File: src/rtl/sample_packetizer.sv
// Sample packetizer: collects N_SAMPLES 16-bit samples into a register buffer,
// then emits a byte frame (SYNC, SEQ, payload MSB-first, checksum) toward a
// UART transmit FIFO, stalling whenever the FIFO reports full.
module sample_packetizer #(
  parameter int         N_SAMPLES = 4,
  parameter logic [7:0] SYNC_BYTE = 8'hA5
) (
  input  logic        clk,
  input  logic        rst,
  input  logic [15:0] sample_i,
  input  logic        sample_valid_i,
  output logic        sample_ready_o,
  input  logic        fifo_full_i,
  output logic [7:0]  data_o,
  output logic        wr_en_o,
  output logic        busy_o
);

  localparam int CW = (N_SAMPLES > 1) ? $clog2(N_SAMPLES) : 1;
  localparam int BW = $clog2(2 * N_SAMPLES);
  localparam logic [CW-1:0] LAST_SAMPLE = CW'(N_SAMPLES - 1);
  localparam logic [BW-1:0] LAST_BYTE   = BW'(2 * N_SAMPLES - 1);

  typedef enum logic [2:0] {
    COLLECT = 3'd0,
    SYNC    = 3'd1,
    SEQ     = 3'd2,
    PAYLOAD = 3'd3,
    CSUM    = 3'd4
  } state_t;

  // Mod-256 running checksum step.
  function automatic logic [7:0] csum_add(input logic [7:0] acc, input logic [7:0] b);
    return acc + b;
  endfunction

  state_t         state_r;
  state_t         next_state_s;
  logic [15:0]    sample_buf_r [N_SAMPLES];
  logic [CW-1:0]  sample_cnt_r;
  logic [BW-1:0]  byte_idx_r;
  logic [7:0]     csum_r;
  logic [7:0]     seq_r;
  logic [CW-1:0]  payload_sel_s;
  logic [15:0]    cur_sample_s;
  logic [7:0]     payload_byte_s;
  logic           accept_s;

  assign accept_s      = (state_r == COLLECT) && sample_valid_i;
  assign payload_sel_s = CW'(byte_idx_r >> 1);
  assign cur_sample_s  = sample_buf_r[payload_sel_s];

  // Select the MSB or LSB byte of the current payload sample.
  always_comb begin
    payload_byte_s = 8'h00;
    if (byte_idx_r[0]) begin
      payload_byte_s = cur_sample_s[7:0];
    end else begin
      payload_byte_s = cur_sample_s[15:8];
    end
  end

  // State register.
  always_ff @(posedge clk or negedge rst) begin
    if (!rst) begin
      state_r <= COLLECT;
    end else begin
      state_r <= next_state_s;
    end
  end

  // Next-state and output decode; byte states advance only on a real write.
  always_comb begin
    next_state_s   = state_r;
    sample_ready_o = 1'b0;
    wr_en_o        = 1'b0;
    busy_o         = 1'b1;
    data_o         = 8'h00;
    case (state_r)
      COLLECT: begin
        sample_ready_o = 1'b1;
        busy_o         = 1'b0;
        if (sample_valid_i && (sample_cnt_r == LAST_SAMPLE)) begin
          next_state_s = SYNC;
        end else begin
          next_state_s = COLLECT;
        end
      end
      SYNC: begin
        data_o  = SYNC_BYTE;
        wr_en_o = !fifo_full_i;
        if (!fifo_full_i) begin
          next_state_s = SEQ;
        end else begin
          next_state_s = SYNC;
        end
      end
      SEQ: begin
        data_o  = seq_r;
        wr_en_o = !fifo_full_i;
        if (!fifo_full_i) begin
          next_state_s = PAYLOAD;
        end else begin
          next_state_s = SEQ;
        end
      end
      PAYLOAD: begin
        data_o  = payload_byte_s;
        wr_en_o = !fifo_full_i;
        if (!fifo_full_i && (byte_idx_r == LAST_BYTE)) begin
          next_state_s = CSUM;
        end else begin
          next_state_s = PAYLOAD;
        end
      end
      CSUM: begin
        data_o  = csum_r;
        wr_en_o = !fifo_full_i;
        if (!fifo_full_i) begin
          next_state_s = COLLECT;
        end else begin
          next_state_s = CSUM;
        end
      end
      default: begin
        next_state_s = COLLECT;
      end
    endcase
  end

  // Sample capture into the buffer and sample counter.
  always_ff @(posedge clk or negedge rst) begin
    if (!rst) begin
      sample_cnt_r <= {CW{1'b0}};
      for (int i = 0; i < N_SAMPLES; i++) begin
        sample_buf_r[i] <= 16'h0000;
      end
    end else if (accept_s) begin
      sample_buf_r[sample_cnt_r] <= sample_i;
      if (sample_cnt_r == LAST_SAMPLE) begin
        sample_cnt_r <= {CW{1'b0}};
      end else begin
        sample_cnt_r <= sample_cnt_r + CW'(1);
      end
    end
  end

  // Payload byte index, stepped on each written payload byte.
  always_ff @(posedge clk or negedge rst) begin
    if (!rst) begin
      byte_idx_r <= {BW{1'b0}};
    end else if ((state_r == PAYLOAD) && wr_en_o) begin
      if (byte_idx_r == LAST_BYTE) begin
        byte_idx_r <= {BW{1'b0}};
      end else begin
        byte_idx_r <= byte_idx_r + BW'(1);
      end
    end
  end

  // Checksum accumulation over SEQ and payload; sequence bump at frame end.
  always_ff @(posedge clk or negedge rst) begin
    if (!rst) begin
      csum_r <= 8'h00;
      seq_r  <= 8'h00;
    end else if (wr_en_o) begin
      if ((state_r == SEQ) || (state_r == PAYLOAD)) begin
        csum_r <= csum_add(csum_r, data_o);
      end else if (state_r == CSUM) begin
        csum_r <= 8'h00;
        seq_r  <= seq_r + 8'h01;
      end
    end
  end

endmodule

File: config.mk
export PLATFORM = asap7
export DESIGN_NAME = sample_packetizer
export DESIGN_NICKNAME = d
export VERILOG_FILES = /design/src/rtl/sample_packetizer.sv
export SDC_FILE = /design/constraint.sdc
export NUM_CORES = 1
export LEC_CHECK = 0
export ABC_CLOCK_PERIOD_IN_PS = 290
export BUFFER_PORTS_ARGS = -buffer_cell BUFx4_ASAP7_75t_R
export CAP_MARGIN = 30
export CORE_MARGIN = 1
export CORE_UTILIZATION = 55
export CORNER = BC
export CTS_BUF_LIST = BUFx8_ASAP7_75t_R
export DETAILED_ROUTE_END_ITERATION = 12
export PLACE_DENSITY = 0.83
export SETUP_SLACK_MARGIN = 10.0
export SLEW_MARGIN = 20
export SYNTH_ARGS = -nofsm -noshare
export SYNTH_HDL_FRONTEND = slang
export SYNTH_SLANG_ARGS = --single-unit
File: constraint.sdc
# times in ps, capacitances in fF
create_clock -name clk -period 290 [get_ports clk]
set_input_delay 14.5 -clock clk [delete_from_list [all_inputs] [get_ports clk]]
set_output_delay 14.5 -clock clk [all_outputs]
set_load 2 [all_outputs]
==> results of run 1 <==
## worst paths after layout
kind	cells after the start	slack [ps]	end	from
hold reg to reg	1	41	csum_r[1]	csum_r[1]
max in group asynchronous	2	228	sample_buf_r[26]	rst
setup reg to reg	13	-15	csum_r[6]	byte_idx_r[1]
min in group asynchronous	2	9	csum_r[5]	rst
setup / recovery	13	-15	csum_r[6]	byte_idx_r[1]
hold / removal	3	3	sample_buf_r[28]	sample_i[12]
## sequential cells by signal, summed over array words and instances, names as in the netlist
register / count
csum_r: 8
state_r: 3
byte_idx_r: 3
sample_cnt_r: 2
seq_r: 8
sample_buf_r: 64
## where the power goes
part | switching [W] | total [W] | internal, W
Clock | 0.000157 | 0.000305 | 0.000148
Combinational | 0.000825 | 0.00186 | 0.00103
Sequential | 0.000210 | 0.000982 | 0.000773
Total | 0.00119 | 0.00315 | 0.00196
## timing repair
action	in CTS	in global routing
gates cloned	0	1
setup buffers	1	7
hold buffers	16	1
endpoints found under the hold margin	63	1
pin swaps	6	13
gates resized for setup	4	14
endpoints found under the setup margin	6	10
## synthesized netlist by cell type, drive strengths merged, types with 3 or more instances
cell type   n  area, sq um
DFFASRHQN  88        33.36
AO21       83        7.275
NOR2       72        6.299
NAND2      43        3.762
BUF        38        3.062
INV        36        1.633
AND2       28        2.449
OR3        23        2.012
OA211      17        1.983
XNOR2      12        1.939
OAI21      11        1.283
AO32       10        1.166
OA21       10        1.021
OR2         8       0.6998
AND3        7       0.6124
AOI21       7       0.8165
AND4        5       0.5103
AO221       5       0.7290
XOR2        5       0.8165
AO33        4       0.5832
OR4         3       0.3062
## critical path: stages (launching register included)
cell         delay [ps]
DFFASRHQNx1          56
BUFx6f               20
BUFx6f               13
NAND2x1               6
AO33x2               29
OA21x2               19
OR2x2                19
FAx1                 28
NAND2x1               9
AO32x1               25
AO21x1               17
MAJx2                21
XNOR2x1               8
AO32x1               18
## final cells by class
| class | count | area [sq um] |
|---|---|---|
| tap | 86 | 2.508 |
| tie | 88 | 3.849 |
| timing repair buffer | 104 | 10.29 |
| inverter | 36 | 1.648 |
| sequential | 88 | 33.36 |
| fill | 667 | 44.56 |
| clock inverter | 6 | 0.3645 |
| multi-input combinational | 369 | 37.27 |
| clock buffer | 9 | 1.575 |
## stage by stage
stage,total power [W],std cells
after floorplan,0.002394,619
after global placement,0.002723,745
after detailed placement,0.002752,745
after CTS,0.003067,777
after global routing,0.003245,786
final,0.003147,786
## logic make-up (layout without fill, tap and decap cells)
group                      Yosys count  count (layout)
AOI/OAI and AO/OA                  159             159
xor gates and xnor gates            17              17
adders and majority gates            2               2
buffers and inverters               74             155
DFF                                 88              88
other                                1              88
and+or+nand+nor                    191             191
## layer usage
| layer | wire length, um | track usage (%) | vias to the layer above | share of wire [%] |
|---|---|---|---|---|
| M1 | - | - | 2043 | - |
| M2 | 513 | 21.39 | 3001 | 35 |
| M7 | 0 | 0 | - | 0 |
| M4 | 141 | 1.894 | 31 | 9.5 |
| M3 | 797 | 21.22 | 339 | 54 |
| M6 | 0 | 0 | 0 | 0 |
| M5 | 30 | 2.650 | 0 | 2.0 |
==> flow_metrics.py, run 1 <==
metrics = {
    "global_routing": {
        "grt_max_degree": 89,
        "grt_pass1_wl_mm": 2.399,
        "grtUsageTotal_pct": 9.707,
        "grt_pass1_vias": 5023,
        "grt.overflow.total": 0,
    },
    "job": {
        "maxCapViolCount": 0,
    },
    "worst_setup_path": {
        "crit_type": "register to register",
        "worst_ep_arrival_time_ps": 332,
        "cp-end-kind": "register",
        "start_kind": "register",
        "worstPathRequired_ps": 317,
        "crit_fanout": 5,
    },
    "outcome": {
        "violations": "setup timing",
        "status": "complete, but fails checks",
    },
    "timing": {
        "clock.fmax_mhz": 3277,
        "hold_viol": 0,
        "timing.final.crit_share_pct": 105.2,
        "setup_tns_ps": -39.13,
        "fin_skew_ps": 3.712,
        "finalMaxSlewViolations": 0,
        "grt_setup_unrepaired": "yes",
        "setup_violations": 4,
        "hold_ws_ps": 3.224,
        "worst_pin_slew_ps": 202.9,
        "worst_slack_ps": -15.20,
        "period_minus_slack_ps": 305.2,
        "slew_headroom_pct": 36.61,
    },
    "layout": {
        "n_antenna_cell": 0,
        "final_cell_area_sq_um": 90.86,
        "area_growth_pct": 20.82,
        "final_util_pct": 67.10,
        "nets": 717,
        "mostFrequentLayoutCells": "88 x DFFASRHQNx1, 88 x TIEHIx1, 82 x AO21x1",
        "layout-drive-gt1-share_pct": 30.43,
    },
    "synth": {
        "syn-cell-area_sq_um": 75.20,
        "synth_xor_area_share_pct": 3.664,
        "synth-main-ff-cell": "DFFASRHQNx1",
        "synth_comb_area_leader": "compound AO/OA/AOI/OAI gates",
        "avgSynthCellArea_sq_um": 0.1414,
        "synthAdderAreaFrac_pct": 0.4459,
        "synth_seq_cells": 88,
        "ys_types": 41,
        "synth_compound_area_share_pct": 22.72,
        "yosysWarnings": 1,
        "ys_async_sr_fraction_pct": 100.0,
        "synth-simple-area-share_pct": 22.51,
        "yosysSeqAreaShare_pct": 44.36,
        "syn_inst": 532,
    },
    "clocking": {
        "cts_inserted_buffers": 9,
        "cts_tree": "built",
        "clockRootBuffer": "BUFx8",
        "htree_num_levels": 3,
        "clkTransAtPathRegs_ps": 14,
        "clk_latency_ps": 43,
        "cts.sinks": 88,
        "cts_buffer_depth": 2,
    },
    "placed_design": {
        "dpl_cell_area_sq_um": 86.24,
        "io_buffers": 30,
        "dp_slack_ps": -11.94,
        "dp_hpwl_mm": 1.081,
        "place.gp.congestion": 0.5645,
    },
    "routing": {
        "drtAntennaViolNets": 0,
        "routed_wl_mm": 1.482,
        "detail_route.first_pass.iterations": 4,
        "vias_per_cell": 6.888,
        "drc": 0,
        "vias": 5414,
        "wl_per_cell_um": 1.885,
        "drt_iter0_markers": 121,
    },
    "floorplan": {
        "die_h_um": 13.69,
        "std_cell_rows": 43,
        "start_util_pct": 55.53,
        "chipWidth_um": 13.69,
        "pin_count": 31,
        "die_area_sq_um": 187.5,
        "core_area_sq_um": 135.4,
    },
    "worst_hold_path": {
        "min_path_type": "input pin to register",
    },
    "pwr": {
        "ir_drop_uv": 10690,
        "p_per_area_nw_per_um2": 34630,
        "leakage_nw": 47.06,
    },
}
Note: power is estimated with default switching activity, not from simulation.
==> run 2, diff against run 1 <==
--- a/config.mk
+++ b/config.mk
@@ -8,6 +8,7 @@
 export ABC_CLOCK_PERIOD_IN_PS = 290
 export BUFFER_PORTS_ARGS = -buffer_cell BUFx4_ASAP7_75t_R
 export CAP_MARGIN = 30
+export CORE_ASPECT_RATIO = 0.9
 export CORE_MARGIN = 1
 export CORE_UTILIZATION = 55
 export CORNER = BC
==> run 2 against run 1 <==
The run still ends with setup timing unresolved. Utilization is 1.3 points higher. Setup slack better by 1.5 ps. Fmax is 0.50% higher. Flip-flop and latch count stayed put. Clock-buffer cell count is 2 higher. Combinational power hardly changed. Critical endpoint is now csum_r[7]. Largest power group unchanged. Highest routed layer unchanged.
==> flow_metrics.py, run 2 (synthesis results as in run 1) <==
metrics = {
    "pwr": {
        "switchingPower_w": 0.001208,
        "leakage_nw": 46.79,
        "ir_drop_uv": 9267,
        "switching_share_pct": 37.94,
        "pwr-share-clk_pct": 10.9,
        "pwr-share-comb_pct": 58.2,
        "seqPwrFrac_pct": 30.9,
        "total_power_w": 0.003183,
        "internal-power_w": 0.001975,
        "p_per_area_nw_per_um2": 35150,
    },
    "layout": {
        "max_flop_register": "sample_buf_r",
        "n_antenna_cell": 0,
        "seq_area_sq_um": 33.36,
        "area_growth_pct": 20.41,
        "final_cell_area_sq_um": 90.56,
        "multi_input_area_sq_um": 37.25,
        "mostFrequentLayoutCells": "88 x DFFASRHQNx1, 88 x TIEHIx1, 82 x AO21x1",
        "largest_reg_flops": 64,
        "nets": 716,
        "largestRegisters": "sample_buf_r: 64 flops, csum_r: 8 flops, seq_r: 8 flops",
        "layout-drive-gt1-share_pct": 30.43,
        "n_fill_cell": 650,
    },
    "placed_design": {
        "dpl_cell_area_sq_um": 86.21,
        "io_buffers": 30,
        "place.gp.congestion": 0.5681,
        "dp_slack_ps": -16.30,
        "dp_hpwl_mm": 1.110,
    },
    "timing": {
        "setup_tns_ps": -43.38,
        "setup_violations": 5,
        "finalMaxSlewViolations": 0,
        "clock.fmax_mhz": 3293,
        "timing.final.crit_share_pct": 104.7,
        "period_minus_slack_ps": 303.7,
        "hold_viol": 0,
        "worst_slack_ps": -13.69,
        "worst_pin_slew_ps": 180.6,
        "slew_headroom_pct": 43.55,
        "fin_skew_ps": 4.485,
        "grt_setup_unrepaired": "yes",
    },
    "floorplan": {
        "pin_count": 31,
        "die_h_um": 13.09,
        "chipWidth_um": 14.33,
        "std_cell_rows": 40,
        "start_util_pct": 56.81,
        "die_area_sq_um": 187.6,
        "core_area_sq_um": 132.4,
    },
    "worst_setup_path": {
        "crit_path_top_delay_cell": "DFFASRHQNx1",
        "path_cells": "INVx2, BUFx3, AO211x2, OA211x2, OA222x2, NAND2x1, OA31x2, AO221x2, AO21x1, XOR2x1, AO21x2",
        "crit_type": "register to register",
        "max_stage_delay_ps": 53,
        "crit_fanout": 12,
        "worstPathRequired_ps": 327,
        "cp-end-kind": "register",
        "worst_ep_arrival_time_ps": 341,
        "start_kind": "register",
    },
    "global_routing": {
        "grt_pass1_wl_mm": 2.502,
        "grtUsageTotal_pct": 10.43,
        "grt.overflow.total": 0,
        "grt_pass1_vias": 5197,
        "grt_max_degree": 89,
    },
    "routing": {
        "drc": 0,
        "drtAntennaViolNets": 0,
        "wl_per_cell_um": 1.986,
        "vias": 5517,
        "routed_wl_mm": 1.549,
        "detail_route.first_pass.iterations": 4,
        "vias_per_cell": 7.073,
        "drt_iter0_markers": 206,
    },
    "clocking": {
        "htree_num_levels": 3,
        "cts_tree": "built",
        "clockRootBuffer": "BUFx8",
        "clkTransAtPathRegs_ps": 15,
        "cts_buffer_depth": 2,
        "cts_inserted_buffers": 9,
        "clk_latency_ps": 43,
        "cts.sinks": 88,
    },
    "outcome": {
        "status": "complete, but fails checks",
        "violations": "setup timing",
    },
    "worst_hold_path": {
        "min_path_type": "input pin to register",
    },
    "job": {
        "maxCapViolCount": 0,
    },
}
-- run 2: what timing repair did --
item | 4_1_cts | 5_1_grt
hold endpoints to repair | 63 | 1
setup endpoints to repair | 7 | 12
setup buffers | 3 | 1
gates cloned | 1 | 0
gates resized for setup | 7 | 3
pin swaps | 11 | 4
hold buffers | 16 | 1
-- run 2: metrics by stage --
stage	hold WS, ps	instances	util [%]
after global placement	36.76	742	65.12
after detailed placement	36.90	742	65.12
final	2.078	780	68.40
after CTS	1.298	778	68.23
after floorplan	-2.404	619	-
after global routing	1.044	780	68.40
-- run 2: critical path: cells and delay by family (launching register included) --
kind            cells  cell delay (ps)
compound gates      7              163
buf+inv             2               51
xor+xnor            1               18
simple gates        1               10
flops               1               53
-- run 2: power groups by stage --
stage	logic [W]	registers, W	clock network [W]
finish	0.00185	0.000984	0.000347
global route	0.00192	0.000997	0.000361
CTS	0.00183	0.000982	0.000349
detailed placement	0.00178	0.000990	0
global placement	0.00175	0.000985	0
floorplan	0.00145	0.000946	0
-- run 2: final timing paths --
check,slack (ps),startpoint,cells after the start,to
worst max-delay path,-14,byte_idx_r[1],11,csum_r[7]
worst min-delay path,2,sample_i[11],3,sample_buf_r[27]
worst max register to register,-14,byte_idx_r[1],11,csum_r[7]
worst min register to register,39,csum_r[1],1,csum_r[1]
max in group asynchronous,231,rst,2,csum_r[4]
min in group asynchronous,10,rst,2,sample_buf_r[47]
-- run 2: area by class of cell --
type                            count  share of cell area (%)
Clock buffer                       11                   2.125
Clock inverter                      5                  0.4186
Inverter                           36                   1.803
Multi-Input combinational cell    369                   41.14
Sequential cell                    88                   36.84
Tap cell                           80                   2.576
Tie cell                           88                   4.251
Timing Repair Buffer              103                   10.85
-- run 2: metal layers --
layer | up-vias | share of wire, % | routed length [um] | global-route usage [%]
M3 | 374 | 53 | 815 | 22.86
M6 | 0 | 0 | 0 | 0
M5 | 0 | 2.7 | 42 | 3.282
M7 | - | 0 | 0 | 0
M2 | 3065 | 34 | 534 | 22.27
M4 | 35 | 10 | 155 | 2.537
M1 | 2043 | - | - | -
==> run 3, diff against run 2 <==
--- a/config.mk
+++ b/config.mk
@@ -6,7 +6,6 @@
 export NUM_CORES = 1
 export LEC_CHECK = 0
 export ABC_CLOCK_PERIOD_IN_PS = 290
-export BUFFER_PORTS_ARGS = -buffer_cell BUFx4_ASAP7_75t_R
 export CAP_MARGIN = 30
 export CORE_ASPECT_RATIO = 0.9
 export CORE_MARGIN = 1
@@ -14,7 +13,9 @@
 export CORNER = BC
 export CTS_BUF_LIST = BUFx8_ASAP7_75t_R
 export DETAILED_ROUTE_END_ITERATION = 12
-export PLACE_DENSITY = 0.83
+export DONT_BUFFER_PORTS = 1
+export PLACE_DENSITY = 0.81
+export REMOVE_ABC_BUFFERS = 1
 export SETUP_SLACK_MARGIN = 10.0
 export SLEW_MARGIN = 20
 export SYNTH_ARGS = -nofsm -noshare
==> run 3 against run 2 <==
The flow still finishes with violations (setup timing). Clock-buffer cell count is 1 lower. Design area increased by 1.2%. Sequential power is 0.6% higher. First-iteration DRC count is 7.8% lower. Via count grew 1.3%. Setup slack got worse by 2.8 ps. Critical path depth is 1 lower. Die area unchanged. Sequential share of layout area shrank 0.43 points. Final cell count rose by 3.6%. Clock power is 3% lower. Clock skew down 2.1 ps.
==> flow_metrics.py, run 3 (synthesis results as in run 1) <==
metrics = {
    "outcome": {
        "status": "complete, but fails checks",
        "violations": "setup timing",
    },
    "worst_hold_path": {
        "min_path_type": "input pin to register",
        "min_to": "sample_buf_r[2]",
        "min-delay-start": "sample_i[2]",
        "hold_path_depth": 3,
    },
    "floorplan": {
        "die_area_sq_um": 187.6,
        "die_h_um": 13.09,
        "std_cell_rows": 40,
        "start_util_pct": 56.81,
        "pin_count": 31,
        "core_area_sq_um": 132.4,
        "chipWidth_um": 14.33,
    },
    "worst_setup_path": {
        "worstPathRequired_ps": 318,
        "r2r_cells": 10,
        "cp-end-kind": "register",
        "path_cells": "BUFx5, AND2x2, AO33x2, OR5x1, AND4x1, NOR2x1, AO221x2, AO21x1, XOR2x1, AO21x2",
        "crit_fanout": 24,
        "crit_type": "register to register",
        "r2r_start": "byte_idx_r[1]",
        "r2r_end": "csum_r[7]",
        "max_stage_delay_ps": 57,
        "start_kind": "register",
        "crit_path_top_delay_cell": "DFFASRHQNx1",
        "r2r_slack_ps": -16,
        "worst_ep_arrival_time_ps": 334,
    },
    "layout": {
        "max_flop_register": "sample_buf_r",
        "nets": 744,
        "final_util_pct": 69.21,
        "n_antenna_cell": 0,
        "layout-drive-gt1-share_pct": 32.97,
        "n_fill_cell": 627,
        "largest_reg_flops": 64,
        "mostFrequentLayoutCells": "88 x DFFASRHQNx1, 88 x TIEHIx1, 82 x AO21x1",
        "area_growth_pct": 21.83,
        "largestRegisters": "sample_buf_r: 64 flops, csum_r: 8 flops, seq_r: 8 flops",
    },
    "routing": {
        "routed_wl_mm": 1.551,
        "drtAntennaViolNets": 0,
        "wl_per_cell_um": 1.920,
        "drt_iter0_markers": 190,
        "detail_route.first_pass.iterations": 4,
        "vias_per_cell": 6.916,
        "drc": 0,
        "vias": 5588,
    },
    "placed_design": {
        "dp_slack_ps": -8.360,
        "place.gp.congestion": 0.5849,
        "io_buffers": 0,
        "dp_hpwl_mm": 1.105,
    },
    "clocking": {
        "cts.sinks": 88,
        "cts_buffer_depth": 2,
        "clockRootBuffer": "BUFx8",
        "cts_inserted_buffers": 9,
        "cts_tree": "built",
        "clk_latency_ps": 42,
        "htree_num_levels": 3,
        "clkTransAtPathRegs_ps": 14,
    },
    "global_routing": {
        "grt.overflow.total": 0,
        "grt_pass1_wl_mm": 2.490,
        "grtUsageTotal_pct": 10.37,
        "grt_max_degree": 78,
        "grt_pass1_vias": 5203,
    },
    "timing": {
        "finalMaxSlewViolations": 0,
        "hold_ws_ps": 1.554,
        "clock.fmax_mhz": 3263,
        "setup_violations": 4,
        "period_minus_slack_ps": 306.4,
        "fin_skew_ps": 2.356,
        "timing.final.crit_share_pct": 105.7,
        "slew_headroom_pct": 46.24,
        "worst_slack_ps": -16.45,
        "worst_pin_slew_ps": 172.0,
        "grt_setup_unrepaired": "yes",
        "hold_viol": 0,
    },
    "pwr": {
        "leakage_nw": 47.35,
        "ir_drop_uv": 7928,
        "p_per_area_nw_per_um2": 34140,
    },
    "job": {
        "maxCapViolCount": 0,
    },
}
==> run 3: metal layers <==
| metal | vias to the layer above | GRT usage, % | routed length, um |
|---|---|---|---|
| M1 | 2100 | - | - |
| M2 | 3067 | 23.39 | 544 |
| M3 | 384 | 22.06 | 802 |
| M4 | 37 | 2.516 | 169 |
| M5 | 0 | 2.735 | 34 |
| M6 | 0 | 0 | 0 |
| M7 | - | 0 | 0 |
==> run 3: through the flow <==
stage | cell area (sq um) | TNS, ps | std cells | total power (W)
final | 91.62 | -42.56 | 808 | 0.003128
after global routing | 91.62 | -46.57 | 808 | 0.003223
after CTS | 90.82 | -16.39 | 799 | 0.003091
after detailed placement | 83.47 | -16.36 | 715 | 0.002660
after global placement | 83.47 | -7.488 | 715 | 0.002631
after floorplan | 75.95 | -675.4 | 581 | 0.002311
==> run 3: worst max-delay path by stage <==
stage	startpoint	endpoint	slack [ps]	cells past startpoint
floorplan	byte_idx_r[1]	csum_r[6]	-122	12
global placement	byte_idx_r[1]	csum_r[6]	-4	12
detailed placement	byte_idx_r[1]	csum_r[6]	-8	12
CTS	byte_idx_r[1]	csum_r[6]	-10	12
global route	byte_idx_r[1]	csum_r[7]	-18	10
finish	byte_idx_r[1]	csum_r[7]	-16	10
==> run 3: what timing repair did <==
item	CTS	global route
setup buffers	1	2
hold buffers	67	6
gates cloned	0	1
pin swaps	1	2
hold endpoints to repair	164	8
setup endpoints to repair	4	4
==> run 3: layout make-up <==
| type | instances | area [sq um] | share of cell area (%) |
|---|---|---|---|
| tie cells | 88 | 3.849 | 4.201 |
| clock inverters | 6 | 0.4374 | 0.4774 |
| multi-input cells | 369 | 37.19 | 40.60 |
| flip-flops and latches | 88 | 33.36 | 36.41 |
| clock buffers | 10 | 1.750 | 1.910 |
| well taps | 80 | 2.333 | 2.546 |
| inverters | 36 | 1.648 | 1.798 |
| repair buffers | 131 | 11.05 | 12.06 |
==> run 3: where the power goes <==
group	internal, W	switching (W)	leakage (nW)
logic	0.000989	0.000815	35.3
clock network	0.000166	0.000169	1.82
registers	0.000772	0.000218	10.3
==> run 3: critical path, delay by kind of cell, from the launching register on <==
kind / cells / cell delay, ps
flops: 1 / 57
simple gates: 4 / 82
compound gates: 4 / 94
buf+inv: 1 / 33
xor+xnor: 1 / 16
